[src/rtl/openfire_decode_prefetch_pkg.sv]
// Shared decode constants for the OpenFire prefetch/fuse stage and DECODE:
// opcodes, delay-slot bit positions, the brali template and small helpers.
package openfire_decode_prefetch_pkg;

    localparam logic [5:0] OP_IMM  = 6'b101100;
    localparam logic [5:0] OP_BR   = 6'b100110;
    localparam logic [5:0] OP_BCC  = 6'b100111;
    localparam logic [5:0] OP_RTS  = 6'b101101;
    // Immediate forms of BR/BCC share the register forms' delay-bit position
    localparam logic [5:0] OP_BRI  = 6'b101110;
    localparam logic [5:0] OP_BCCI = 6'b101111;

    localparam int unsigned BR_DELAY_BIT  = 20;
    localparam int unsigned BCC_DELAY_BIT = 25;

    // ra field of brali: D=0, A=1, L=1 (absolute branch-and-link, no delay slot)
    localparam logic [4:0] BRALI_FLAGS = 5'b01100;

    // Source of the word presented to DECODE
    typedef enum logic [1:0] {
        SRC_NONE,
        SRC_SINGLE,
        SRC_FUSED,
        SRC_INJECT
    } out_src_e;

    function automatic logic is_imm(input logic [31:0] instr);
        return instr[31:26] == OP_IMM;
    endfunction

    function automatic logic delay_bit(input logic [31:0] instr);
        logic d;
        d = 1'b0;
        case (instr[31:26])
            OP_BR, OP_BRI:   d = instr[BR_DELAY_BIT];
            OP_BCC, OP_BCCI: d = instr[BCC_DELAY_BIT];
            OP_RTS:          d = 1'b1;
            default:         d = 1'b0;
        endcase
        return d;
    endfunction

    function automatic logic [31:0] brali(input logic [4:0] rd, input logic [15:0] vec);
        return {OP_BRI, rd, BRALI_FLAGS, vec};
    endfunction

    function automatic logic [31:0] sext16(input logic [15:0] v);
        return {{16{v[15]}}, v};
    endfunction

endpackage

[src/rtl/openfire_decode_prefetch_ibuf_fifo.sv]
// openfire_ibuf_fifo: DEPTH-entry show-ahead instruction queue.
// Registered write, combinational peek of head and head+1, pop-1/pop-2,
// synchronous clear. Owns the occupancy count.
module openfire_ibuf_fifo #(
    parameter  int unsigned DEPTH = 4,
    parameter  int unsigned W     = 64,
    localparam int unsigned AW    = $clog2(DEPTH),
    localparam int unsigned CW    = AW + 1
) (
    input  logic          i_clock,
    input  logic          i_reset_n,
    input  logic          i_clear,
    input  logic          i_push,
    input  logic [W-1:0]  i_push_data,
    input  logic          i_pop1,
    input  logic          i_pop2,
    output logic [W-1:0]  o_head,
    output logic [W-1:0]  o_head_nxt,
    output logic [CW-1:0] o_count
);

    logic [W-1:0]  r_mem [DEPTH];
    logic [AW-1:0] r_wr_ptr;
    logic [AW-1:0] r_rd_ptr;
    logic [CW-1:0] r_count;

    logic [AW-1:0] w_rd_step;
    logic [CW-1:0] w_cnt_dec;

    always_comb begin
        w_rd_step = '0;
        w_cnt_dec = '0;
        if (i_pop2) begin
            w_rd_step = AW'(2);
            w_cnt_dec = CW'(2);
        end else if (i_pop1) begin
            w_rd_step = AW'(1);
            w_cnt_dec = CW'(1);
        end
    end

    // Storage write; data words need no reset
    always_ff @(posedge i_clock) begin
        if (i_push) begin
            r_mem[r_wr_ptr] <= i_push_data;
        end
    end

    // Pointers and count; pointers wrap naturally since DEPTH is a power of two
    always_ff @(posedge i_clock) begin
        if (!i_reset_n || i_clear) begin
            r_wr_ptr <= '0;
            r_rd_ptr <= '0;
            r_count  <= '0;
        end else begin
            if (i_push) begin
                r_wr_ptr <= r_wr_ptr + AW'(1);
            end
            r_rd_ptr <= r_rd_ptr + w_rd_step;
            r_count  <= r_count + CW'(i_push) - w_cnt_dec;
        end
    end

    assign o_head     = r_mem[r_rd_ptr];
    assign o_head_nxt = r_mem[r_rd_ptr + AW'(1)];
    assign o_count    = r_count;

endmodule

[src/rtl/openfire_decode_prefetch.sv]
// openfire_decode_prefetch: prefetch queue between FETCH and DECODE.
// Fuses an IMM prefix with its follower into one 32-bit-immediate word.
// Optional interrupt-branch injection is built when OPENFIRE_INT_INJECT_EN
// is defined (adds int_req/int_ack ports and delay-slot tracking).
module openfire_decode_prefetch
    import openfire_decode_prefetch_pkg::*;
#(
    parameter int unsigned PC_W        = 32,
    parameter int unsigned DEPTH       = 4,
    parameter logic [31:0] INT_VECTOR  = 32'h10,
    parameter int unsigned INT_RET_REG = 14
) (
    input  logic            clock,
    input  logic            reset_n,
    input  logic            flush,
    input  logic            in_valid,
    output logic            in_ready,
    input  logic [31:0]     in_instr,
    input  logic [PC_W-1:0] in_pc,
    output logic            out_valid,
    input  logic            out_ready,
    output logic [31:0]     out_instr,
    output logic [PC_W-1:0] out_pc,
    output logic [31:0]     out_imm,
    output logic            out_fused
`ifdef OPENFIRE_INT_INJECT_EN
    ,
    input  logic            int_req,
    output logic            int_ack
`endif
);

    localparam int unsigned W  = 32 + PC_W;
    localparam int unsigned CW = $clog2(DEPTH) + 1;
    localparam logic [4:0]  RET_RD = 5'(INT_RET_REG);

    logic [W-1:0]    w_head;
    logic [W-1:0]    w_head_nxt;
    logic [CW-1:0]   w_count;
    logic [31:0]     w_head_instr;
    logic [PC_W-1:0] w_head_pc;
    logic [31:0]     w_nxt_instr;
    logic            w_have1;
    logic            w_have2;
    logic            w_head_imm;
    logic            w_norm_valid;
    logic            w_inject;
    logic            w_push;
    logic            w_fire;
    logic            w_pop1;
    logic            w_pop2;
    out_src_e        w_src;

    assign w_head_instr = w_head[W-1 -: 32];
    assign w_head_pc    = w_head[PC_W-1:0];
    assign w_nxt_instr  = w_head_nxt[W-1 -: 32];

    assign w_have1      = (w_count != '0);
    assign w_have2      = (w_count >= CW'(2));
    assign w_head_imm   = is_imm(w_head_instr);
    // An IMM at the head is only presentable together with its follower
    assign w_norm_valid = w_have1 && (!w_head_imm || w_have2);

    assign in_ready = reset_n && (w_count < CW'(DEPTH));
    assign w_push   = in_valid && in_ready && !flush;

`ifdef OPENFIRE_INT_INJECT_EN
    logic r_ds_pend;

    // Injection waits for a whole presentable unit, so it can never land
    // between an IMM prefix and its follower, nor ahead of a delay slot
    assign w_inject = int_req && !r_ds_pend && w_norm_valid;

    // Track whether the next consumed word is a delay slot
    always_ff @(posedge clock) begin
        if (!reset_n || flush) begin
            r_ds_pend <= 1'b0;
        end else if (w_fire) begin
            r_ds_pend <= (w_src == SRC_INJECT) ? 1'b0 : delay_bit(out_instr);
        end
    end

    assign int_ack = w_fire && (w_src == SRC_INJECT);
`else
    assign w_inject = 1'b0;
`endif

    // Choose what DECODE sees this cycle
    always_comb begin
        w_src = SRC_NONE;
        if (w_inject) begin
            w_src = SRC_INJECT;
        end else if (w_norm_valid) begin
            w_src = w_head_imm ? SRC_FUSED : SRC_SINGLE;
        end
    end

    // Output mux; data outputs are zero whenever nothing is presented
    always_comb begin
        out_valid = 1'b0;
        out_instr = '0;
        out_pc    = '0;
        out_imm   = '0;
        out_fused = 1'b0;
        case (w_src)
            SRC_SINGLE: begin
                out_valid = 1'b1;
                out_instr = w_head_instr;
                out_pc    = w_head_pc;
                out_imm   = sext16(w_head_instr[15:0]);
            end
            SRC_FUSED: begin
                out_valid = 1'b1;
                out_instr = w_nxt_instr;
                out_pc    = w_head_pc;
                out_imm   = {w_head_instr[15:0], w_nxt_instr[15:0]};
                out_fused = 1'b1;
            end
            SRC_INJECT: begin
                out_valid = 1'b1;
                out_instr = brali(RET_RD, INT_VECTOR[15:0]);
                out_pc    = w_head_pc;
                out_imm   = INT_VECTOR;
            end
            default: ;
        endcase
    end

    assign w_fire = out_valid && out_ready && !flush;
    assign w_pop1 = w_fire && (w_src == SRC_SINGLE);
    assign w_pop2 = w_fire && (w_src == SRC_FUSED);

    openfire_ibuf_fifo #(
        .DEPTH (DEPTH),
        .W     (W)
    ) u_ibuf (
        .i_clock     (clock),
        .i_reset_n   (reset_n),
        .i_clear     (flush),
        .i_push      (w_push),
        .i_push_data ({in_instr, in_pc}),
        .i_pop1      (w_pop1),
        .i_pop2      (w_pop2),
        .o_head      (w_head),
        .o_head_nxt  (w_head_nxt),
        .o_count     (w_count)
    );

endmodule

[config.mk]
export PLATFORM = asap7
export DESIGN_NAME = openfire_decode_prefetch
export DESIGN_NICKNAME = d
export VERILOG_FILES = /design/src/rtl/openfire_decode_prefetch_pkg.sv /design/src/rtl/openfire_decode_prefetch_ibuf_fifo.sv /design/src/rtl/openfire_decode_prefetch.sv
export SDC_FILE = /design/constraint.sdc
export NUM_CORES = 1
export LEC_CHECK = 0
export ABC_AREA = 1
export BUFFER_PORTS_ARGS = -buffer_cell BUFx2_ASAP7_75t_R
export CAP_MARGIN = 20
export CORE_MARGIN = 1
export CORE_UTILIZATION = 25
export CORNER = BC
export DETAILED_ROUTE_END_ITERATION = 7
export GPL_ROUTABILITY_DRIVEN = 0
export PLACE_DENSITY = 0.54
export SYNTH_ARGS = -nofsm -noshare
export SYNTH_HDL_FRONTEND = slang
export SYNTH_SLANG_ARGS = --single-unit
[constraint.sdc]
# times in ps, capacitances in fF
create_clock -name clock -period 300 [get_ports clock]
set_input_delay 60 -clock clock [delete_from_list [all_inputs] [get_ports clock]]
set_output_delay 60 -clock clock [all_outputs]
set_load 0.5 [all_outputs]
Yosys cells after proc, flatten, opt, wreduce, memory -nomap -nowiden
Memory sizes are Yosys's and may differ from the RTL's. A register that Yosys moved wholly into a read port is not among the register bits.
Index checks and enable logic that the tools add are counted.
{ "classes": {"magnitude_cmp": 2, "addsub": 5, "n_eq_ne": 4, "muxes": 14, "reduce_logical": 15} }
{ "ops": {"columns": ["op", "n"], "rows": [
  ["$pmux W32 S3", 2],
  ["$mux W32", 1],
  ["$logic_and A1 B1 Y1", 8],
  ["$mux W2", 4],
  ["$eq A6 B6 Y1 const B", 1],
  ["$mux W1", 6],
  ["$add A2 B1 Y2 const B", 2],
  ["$eq A2 B2 Y1 const B", 2],
  ["$add A3 B1 Y3", 1],
  ["$ge A3 B2 Y1 const B", 1],
  ["$logic_not A1 Y1", 3],
  ["$lt A3 B3 Y1 const B", 1],
  ["$mux W3", 1],
  ["$reduce_bool A3 Y1", 1],
  ["$reduce_or A3 Y1", 1],
  ["$sub A3 B3 Y3", 1],
  ["$add A2 B2 Y2", 1],
  ["$eq A2 B1 Y1 const B", 1],
  ["$logic_or A1 B1 Y1", 2]
]} }
{ "totals": {"mem_bits_rw": 256, "mem_count": 1, "out_inout_bits": 99, "reg_bits": 7, "elab_cells": 44} }
{ "mem_list": {"columns": ["name", "words", "word_bits", "rd", "rd_ports_with_merged_regs", "wr", "line_no", "rtl"], "rows": [
  ["u_ibuf.r_mem", 4, 64, 2, 1, 1, "openfire_decode_prefetch_ibuf_fifo.sv:22", "logic [W-1:0] r_mem [DEPTH];"]
]} }

Depth between registers and ports, before layout
Gate-level depths: netlist of run 1.
{ "logic_depth": {"ltp_word": 15, "mapped_depth": 16} }

By module
A second synthesis of run 1 with hierarchy kept.
{ "unflattened": {"hier_cells": 2225, "hier_area_um2": 248.268} }
{ "modules_own_cells": {"columns": ["mod", "area_per_inst_um2", "cells_per_inst", "instances"], "rows": [
  ["openfire_ibuf_fifo", 222.651, 2007, 1],
  ["openfire_decode_prefetch", 25.617, 218, 1]
]} }

Worst setup path after synthesis of run 1
OpenSTA, ideal clock, no wires.
{ "synth_path": {"path_type": "register to register", "start": "reg u_ibuf.r_rd_ptr[1] (netlist name)", "end": "reg u_ibuf.r_count[2], in the netlist u_ibuf.o_count[2]", "stages_incl_launch_ff": 16, "arrival_ps": 275.0, "path_slack_ps": 17.8, "path_buffers": 3, "path_cell_list": "DFFHQNx1 > BUFx6f > INVx4 > BUFx12f > NOR2x1 > NOR2x1 > NOR2x1 > NOR2x1 > NAND2x2 > NOR3x1 > BUFx3 > NAND2x1 > XNOR2x2 > FAx1 > AOI221x1 > OA21x2"} }
{ "synth_lines": {"columns": ["element", "line_no", "rtl"], "rows": [
  ["to (signal assigned)", "openfire_decode_prefetch_ibuf_fifo.sv:60", "r_count <= r_count + CW'(i_push) - w_cnt_dec;"],
  ["to (decl)", "openfire_decode_prefetch_ibuf_fifo.sv:25", "logic [CW-1:0] r_count;"]
]} }

==> qor.yml, run 1 <==
seq_area_frac_synth_pct: 38.5
initial_core_util_pct: 25.2
ys_types: 35
via_per_inst: 6.95
ioPinCount: 168
wl_m3_um: 2320
drc: 0
layout_setup_ws_ps: -66.0
avgSynthCellArea_um2: 0.120
die_area_um2: 913
slew_violations: 0
crit_type: "reg -> out"
syn-cell-area_um2: 199
gr-usage-all-layers_pct: 6.51
layout-drive-gt1-share_pct: 32.0
core-area_um2: 790
outcome: "complete, but fails checks"
finalHoldViolations: 0
relSlewSlack_pct: 48.9
area_growth_pct: 15.7
first_pass_iters: 4
yosys.area.top_type_share_pct: 38.5
netlist_top_cells_count: "316 x AO21x1, 263 x DFFHQNx1, 221 x NOR2x1, 195 x INVx1, 195 x OA21x2"
period_share_pct: 122
io_buffers: 167
clock-root-buffer: "BUFx8"
vias: 14600
cts.clk_slew.worst_paths_ps: 15
clk_latency_ps: 66
synth_area_leaders: "DFFHQNx1 39%, AO21x1 14%, OA21x2 10%"
cts_tree: "done"
cp.required_ps: 240
yosys_warnings: 1
synth_ff_type: "DFFHQNx1"
hpwl_um: 3490
hold_path_class: "in -> reg"
worst_pin_slew_ps: 163
max_freq_mhz: 2730
antenna_cells: 0
postSynthCellCount: 1658
cp_max_fo: 54
violations: "setup timing"
grt_pass1_wl_um: 7500
globalRoute.totalOverflow: 0
p_leak_nw: 159
top_layer_used: "M5"
yosys_register_bits: 263
drt-m2-wl_um: 2160
cp-start-kind: "flip-flop"
m4_length_um: 415
fin_nets: 1896
numCtsBuffers: 17
ir_drop_mv: 5.85
wl_um: 5070
period_needed_ps: 366
die_x_um: 30.2
die_y_um: 30.2
clk_path_buf_depth: 3
synth.largest_area_cell: "DFFHQNx1"
rows: 104
first_global_vias: 13500
antenna_left: 0
rsz0062_at_grt: "true"
maxCapViolCount: 0
syn-num-nets: 1728
htreeDepth: 1
worstPathArrival_ps: 306
skew_ps: 5.79
async_flop_share_pct: 0
clock-sinks: 263
setup_violations: 100
wl_per_cell_um: 2.42
p_per_area_nw_per_um2: 15800
finish.utilization_pct: 29.1
grt_max_degree: 65
crit_path_end_kind: "output pin"
place_ws_ps: -6.56
yosysMostFrequentCell: "AO21x1"
drt-initial-drc-count: 232
[flip-flops by register name, indices dropped and copies added (netlist names)]
register / cells
u_ibuf.o_count: 3
u_ibuf.r_wr_ptr: 2
u_ibuf.r_mem: 256
u_ibuf.r_rd_ptr: 2
[final timing paths]
check	from	endpoint	slack, ps	cells past startpoint
worst max-delay path	u_ibuf.r_rd_ptr[0]$_SDFF_PP0_	out_pc[24]	-66	7
worst min-delay path	in_pc[2]	u_ibuf.r_mem[1][2]$_DFFE_PP_	8	2
worst max register to register	u_ibuf.r_rd_ptr[1]$_SDFF_PP0_	u_ibuf.o_count[2]$_SDFF_PP0_	-10	17
worst min register to register	u_ibuf.r_wr_ptr[0]$_SDFFE_PP0P_	u_ibuf.r_wr_ptr[0]$_SDFFE_PP0P_	39	1
[report_power, final]
group	switching (mW)	total, mW	internal (mW)	leakage [nW]
Sequential	0.148	1.77	1.62	40.0
Clock	0.503	1.08	0.576	6.31
Combinational	0.341	0.792	0.451	112
[placed cells by master (no fill, tap or decap), types with 16 or more instances in the layout]
master	synthesis	layout
OA211x2	16	16
NAND2x1	124	123
BUFx2	127	131
AO32x1	25	25
NOR2x2	7	20
OAI21x1	19	19
NOR2x1	221	211
INVx1	195	194
AO21x1	316	316
BUFx3	4	108
OA21x2	195	195
BUFx6f	7	36
AOI21x1	55	55
DFFHQNx1	263	261
[routing by layer]
metal | track usage [%] | up-vias
M5 | 1.46 | 0
M6 | 0 | 0
M3 | 12.7 | 661
M1 | - | 5771
M4 | 1.82 | 114
M7 | 0 | -
M2 | 15.7 | 8008
[worst max-delay path: stages, from the launching register on]
cell      delay, ps
DFFHQNx3         58
BUFx12f          20
BUFx6f           17
BUFx6f           21
OA21x2           38
OA21x2           14
OA21x2           17
BUFx2            13
[kinds of logic (layout without fill, tap and decap cells)]
family / Yosys count / after routing / share of synthesized area (%)
AO/OA/AOI/OAI: 660 / 660 / 33.2
AND/OR/NAND/NOR: 392 / 396 / 18.0
buffers and inverters: 341 / 513 / 10.1
flip-flops: 263 / 263 / 38.5
adder cells (fa/ha/maj): 1 / 1 / 0.103
XOR/XNOR: 1 / 1 / 0.0806
[stage by stage]
| step | hold slack (ps) | instance area [um^2] | total power [mW] | TNS [ps] | std cells |
|---|---|---|---|---|---|
| finish | 7.60 | 230 | 3.64 | -5323 | 2095 |
| global route | 3.00 | 230 | 3.75 | -6649 | 2095 |
| CTS | 2.51 | 229 | 3.66 | -5584 | 2084 |
| detailed placement | 39.2 | 216 | 2.57 | -177 | 2024 |
| global placement | 38.8 | 216 | 2.57 | -77.2 | 2024 |
| floorplan | 37.5 | 199 | 2.45 | 0 | 1658 |
[timing repair]
action | 4_1_cts | 5_1_grt
gates resized for setup | 87 | 19
gates cloned | 8 | 4
hold buffers | 0 | 0
endpoints found under the setup margin | 98 | 100
pin swaps | 32 | 12
hold endpoints to repair | 0 | 0
setup buffers | 25 | 10
[final cells by class]
cell class	instances	area, um^2
Clock buffer	24	6.14
Clock inverter	3	0.569
Fill cell	3596	560
Inverter	200	8.97
Multi-Input combinational cell	1058	104
Sequential cell	263	76.7
Tap cell	261	7.61
Timing Repair Buffer	285	26.1
Timing Repair inverter	1	0.146
Power figures use the tool's default switching activity.
==> run 2: changes to the inputs <==
--- a/config.mk
+++ b/config.mk
@@ -13,7 +13,9 @@
 export CORNER = BC
 export DETAILED_ROUTE_END_ITERATION = 7
 export GPL_ROUTABILITY_DRIVEN = 0
-export PLACE_DENSITY = 0.54
+export PLACE_DENSITY = 0.53
 export SYNTH_ARGS = -nofsm -noshare
 export SYNTH_HDL_FRONTEND = slang
+export SYNTH_HIERARCHICAL = 1
+export SYNTH_MINIMUM_KEEP_SIZE = 0
 export SYNTH_SLANG_ARGS = --single-unit
==> run 2 against run 1 <==
  * The flow still finishes with violations (setup timing)
  * Cell count grew 16%
  * Via count grew 9.3%
  * Worst hold slack gained 0.32 ps
  * Sequential cell count is the same
  * Clock power is essentially flat
  * Clock skew grew 0.29 ps
  * Global-route usage shrank 0.30 points
  * Sequential power shrank 12%
  * Count of clock-buffer cells in the layout grew 3
  * Core utilization shrank 0.052 points
  * Die area grew 13%
  * First-iteration DRC count grew 21%
  * Critical path type unchanged
  * Critical endpoint is now out_instr[3]
==> qor.yml, run 2 <==
place_ws_ps: -13.8
violations: "setup timing"
worst_pin_slew_ps: 175
ir_drop_mv: 4.40
post_dp_cell_area_um2: 243
period_share_pct: 125
vias: 15900
syn-num-nets: 2058
cp_max_fo: 12
p_leak_nw: 182
holdCritStartpoint: "in_instr[21]"
area_growth_pct: 15.3
grt_pass1_wl_um: 8220
core-area_um2: 903
drc: 0
fin_nets: 2203
stdcell_count: 2421
gr-usage-all-layers_pct: 6.22
place_inst: 2355
r2r_cells: 20
rsz0062_at_grt: "true"
max_freq_mhz: 2670
holdPathEnd: "u_ibuf/r_mem[3][53]$_DFFE_PP_"
die_y_um: 32.2
postSynthCellCount: 1988
ff2ff_setup_slack_ps: -49
drt-initial-drc-count: 281
largest_reg_flops: 256
cts.clk_slew.worst_paths_ps: 14
wl_per_cell_um: 2.27
slew_violations: 0
crit_type: "reg -> out"
wl_um: 5500
ioPinCount: 168
via_per_inst: 6.57
maxCapViolCount: 0
clk_latency_ps: 67
htreeDepth: 1
stdcell_area_um2: 263
initial_core_util_pct: 25.2
top_register: "u_ibuf/r_mem"
cts_tree: "done"
die_area_um2: 1040
first_global_vias: 15000
skew_ps: 6.08
globalRoute.totalOverflow: 0
die_x_um: 32.2
grt_max_degree: 67
whs_ps: 7.92
multiInputGateArea_um2: 126
r2r_end: "u_ibuf/o_count[2]$_SDFF_PP0_"
worstPathArrival_ps: 315
p_per_area_nw_per_um2: 12400
finish.utilization_pct: 29.1
relSlewSlack_pct: 45.3
finalSetupTns_ps: -6851
period_needed_ps: 375
antenna_left: 0
clk_path_buf_depth: 3
crit_path_end_kind: "output pin"
layout_commonest_cell: "AO21x1"
mostFrequentLayoutCells: "415 x AO21x1, 382 x NOR2x1, 317 x INVx1"
holdPathStages: 2
clock-sinks: 263
first_pass_iters: 4
layout-drive-gt1-share_pct: 25.7
syn-cell-area_um2: 228
yosys_warnings: 33
timing.rr.start: "u_ibuf/r_rd_ptr[0]$_SDFF_PP0_"
antenna_cells: 0
hold_buffers: 0
n_fill_cell: 4115
rows: 111
cp-start-kind: "flip-flop"
layout_setup_ws_ps: -75.2
hpwl_um: 3770
finalPower_mw: 3.27
finalHoldViolations: 0
cp.required_ps: 240
clock-root-buffer: "BUFx8"
avgSynthCellArea_um2: 0.115
outcome: "complete, but fails checks"
setup_violations: 102
io_buffers: 167
seqCellArea_um2: 76.7
hold_path_class: "in -> reg"
numCtsBuffers: 17
run 2: cell count changes in the layout (fill, tap and decap cells not counted), sizes merged, moves of 49 or more:
| cell | change |
|---|---|
| OA21 | -146 |
| AO21 | +99 |
| NAND2 | +76 |
| NOR2 | +157 |
| OA22 | +64 |
| INV | +127 |
| AOI21 | -49 |
run 2: how the worst max path moves through the flow:
stage                                        startpoint                            to  slack, ps
after CTS                 u_ibuf/r_rd_ptr[1]$_SDFF_PP0_                 out_instr[17]        -79
after floorplan           u_ibuf/r_rd_ptr[0]$_SDFF_PP0_  u_ibuf/o_count[2]$_SDFF_PP0_        -51
after global placement    u_ibuf/r_rd_ptr[1]$_SDFF_PP0_                    out_imm[0]        -16
after detailed placement  u_ibuf/r_rd_ptr[1]$_SDFF_PP0_                    out_imm[0]        -14
after global routing      u_ibuf/r_rd_ptr[1]$_SDFF_PP0_                  out_instr[3]        -90
final                     u_ibuf/r_rd_ptr[1]$_SDFF_PP0_                  out_instr[3]        -75
run 2: routing by layer:
layer  vias to the layer above  routed length [um]  track usage, %
M3                         680                2680            13.0
M1                        6455                   -               -
M2                        8650                2340            14.7
M6                           0                   0               0
M4                         126                 326            1.21
M7                           -                   0               0
M5                           0                 154            1.05
run 2: cell type report:
class	count	area share, %
tap	278	3.09
timing repair buffer	290	11.4
inverter	329	5.62
sequential	263	29.2
clock inverter	2	0.189
clock buffer	27	2.45
multi-input combinational	1232	48.1
run 2: worst max-delay path, stage by stage (launching register included):
cell and delay, ps:
DFFHQNx3 56, INVx6 11, BUFx12f 16, AO21x1 15, OA22x2 22, NAND2x2 13
NOR3x2 14, BUFx6f 17, BUFx12f 14, BUFx3 22, NAND3x2 8, NAND2x1 10
BUFx2 15
run 2: what timing repair did:
action | 4_1_cts | 5_1_grt
gates resized for setup | 148 | 61
endpoints found under the setup margin | 99 | 102
pin swaps | 25 | 18
setup buffers | 14 | 21
cloned | 4 | 1
run 2: power breakdown:
part           leakage (nW)  total (mW)  switching [mW]  internal, mW
Clock                  6.48        1.10           0.508         0.595
Combinational           133       0.615           0.323         0.292
Sequential             42.5        1.55          0.0575          1.49
Total                   182        3.27           0.889          2.38
==> run 3: changes to the inputs <==
--- a/config.mk
+++ b/config.mk
@@ -13,6 +13,7 @@
 export CORNER = BC
 export DETAILED_ROUTE_END_ITERATION = 7
 export GPL_ROUTABILITY_DRIVEN = 0
+export MAX_ROUTING_LAYER = M5
 export PLACE_DENSITY = 0.53
 export SYNTH_ARGS = -nofsm -noshare
 export SYNTH_HDL_FRONTEND = slang
==> constraint.sdc (replaced) <==
# times in ps, capacitances in fF
create_clock -name clock -period 490 [get_ports clock]
set_input_delay 98 -clock clock [delete_from_list [all_inputs] [get_ports clock]]
set_output_delay 98 -clock clock [all_outputs]
set_load 0.5 [all_outputs]
==> run 3 against run 2 <==
  * The run now ends clean
  * Design area is 6.5% lower
  * Global-route usage is 1.6 points higher
  * Clock power is 31% lower
  * Largest power group unchanged
  * Via count is 2.8% lower
  * Sequential power is 39% lower
  * Cell count is 3.1% lower
  * Clock skew hardly changed
  * Core utilization is 1.9 points lower
  * Sequential cell count stayed put
  * Sequential share of layout area is 2.0 points higher
  * Non-clock buffer count is 76 lower
==> qor.yml, run 3 (synthesis gave the netlist of run 2 again) <==
outcome: "finished, final reports clean"
via_per_inst: 6.59
period_needed_ps: 470
skew_ps: 6.06
antenna_cells: 0
finalHoldViolations: 0
hold_path_class: "in -> reg"
stdcell_area_um2: 245
n_fill_cell: 4162
place_ws_ps: 61.2
max_freq_mhz: 2130
worst_pin_slew_ps: 285
layout-drive-gt1-share_pct: 20.3
slew_violations: 0
period_share_pct: 96.0
layout_commonest_cell: "AO21x1"
whs_ps: 43.9
hold_buffers: 0
initial_core_util_pct: 25.2
drt-initial-drc-count: 310
place_inst: 2310
ioPinCount: 168
wl_um: 5240
area_growth_pct: 7.80
core-area_um2: 903
clock-sinks: 263
top_register: "u_ibuf/r_mem"
layout_setup_ws_ps: 19.8
ir_drop_mv: 3.01
mostFrequentLayoutCells: "415 x AO21x1, 387 x NOR2x1, 324 x INVx1"
die_area_um2: 1040
drc: 0
cts_tree: "done"
htreeDepth: 1
clk_path_buf_depth: 3
numCtsBuffers: 17
io_buffers: 167
grt_max_degree: 81
r2r_end: "u_ibuf/o_count[2]$_SDFF_PP0_"
finish.utilization_pct: 27.2
worstPathArrival_ps: 372
stdcell_count: 2346
rows: 111
rsz0062_at_grt: "false"
cp_max_fo: 80
grt_pass1_wl_um: 7980
p_leak_nw: 158
post_dp_cell_area_um2: 237
clock-root-buffer: "BUFx8"
largest_reg_flops: 256
r2r_cells: 17
first_pass_iters: 4
antenna_left: 0
vias: 15500
clk_latency_ps: 67
hpwl_um: 3550
cp-start-kind: "flip-flop"
crit_path_end_kind: "output pin"
finalSetupTns_ps: 0
cp.required_ps: 392
crit_path_start: "u_ibuf/r_rd_ptr[1]$_SDFF_PP0_"
globalRoute.totalOverflow: 0
fin_nets: 2127
finalPower_mw: 2.03
crit_type: "reg -> out"
first_global_vias: 14900
wl_per_cell_um: 2.23
cts.clk_slew.worst_paths_ps: 16
worstSetupEndpoint: "out_imm[22]"
timing.rr.start: "u_ibuf/r_rd_ptr[1]$_SDFF_PP0_"
ff2ff_setup_slack_ps: 93
maxCapViolCount: 0
die_y_um: 32.2
p_per_area_nw_per_um2: 8280
die_x_um: 32.2
relSlewSlack_pct: 10.9
gr-usage-all-layers_pct: 7.79
setup_violations: 0
run 3: worst min-delay path by stage:
| stage | from | endpoint | slack (ps) | cells past startpoint |
|---|---|---|---|---|
| 5_1_grt | in_instr[17] | u_ibuf/r_mem[3][49]$_DFFE_PP_ | 39 | 2 |
| 3_3_place_gp | u_ibuf/r_mem[2][5]$_DFFE_PP_ | u_ibuf/r_mem[2][5]$_DFFE_PP_ | 44 | 2 |
| 6_report | in_instr[19] | u_ibuf/r_mem[3][51]$_DFFE_PP_ | 44 | 2 |
| 3_5_place_dp | u_ibuf/r_mem[2][8]$_DFFE_PP_ | u_ibuf/r_mem[2][8]$_DFFE_PP_ | 44 | 2 |
| 2_1_floorplan | u_ibuf/r_mem[2][10]$_DFFE_PP_ | u_ibuf/r_mem[2][10]$_DFFE_PP_ | 43 | 2 |
| 4_1_cts | in_instr[20] | u_ibuf/r_mem[3][52]$_DFFE_PP_ | 40 | 2 |
run 3: worst max-delay path, stage by stage, from the launching register on:
cell	delay, ps
DFFHQNx3	56
BUFx3	27
BUFx6f	24
AO21x1	43
OA22x2	24
NAND3x1	15
NAND2x1	8
BUFx2	15
run 3: what timing repair did:
item	in CTS	in global routing
gates resized for setup	3	0
setup endpoints to repair	32	39
pin swaps	0	0
setup buffers	3	3
run 3: layout make-up:
type | count | area (um^2) | share of cell area [%]
multi-input cells | 1232 | 121 | 49.3
flip-flops and latches | 263 | 76.7 | 31.3
repair buffers | 214 | 17.2 | 6.99
inverters | 329 | 14.6 | 5.95
well taps | 278 | 8.11 | 3.30
clock buffers | 24 | 7.14 | 2.91
clock inverters | 6 | 0.656 | 0.267
run 3: power breakdown:
group	total [mW]	internal, mW	switching, mW	leakage [nW]
Combinational	0.332	0.156	0.176	108
Sequential	0.947	0.912	0.0354	42.5
Clock	0.754	0.426	0.327	7.70
Total	2.03	1.49	0.539	158
run 3: metal layers:
layer,track usage [%],vias up,wire (um)
M1,-,6333,-
M2,14.3,8440,2270
M3,12.3,580,2510
M4,1.13,118,284
M5,1.25,0,177
M6,-,0,0
M7,-,-,0
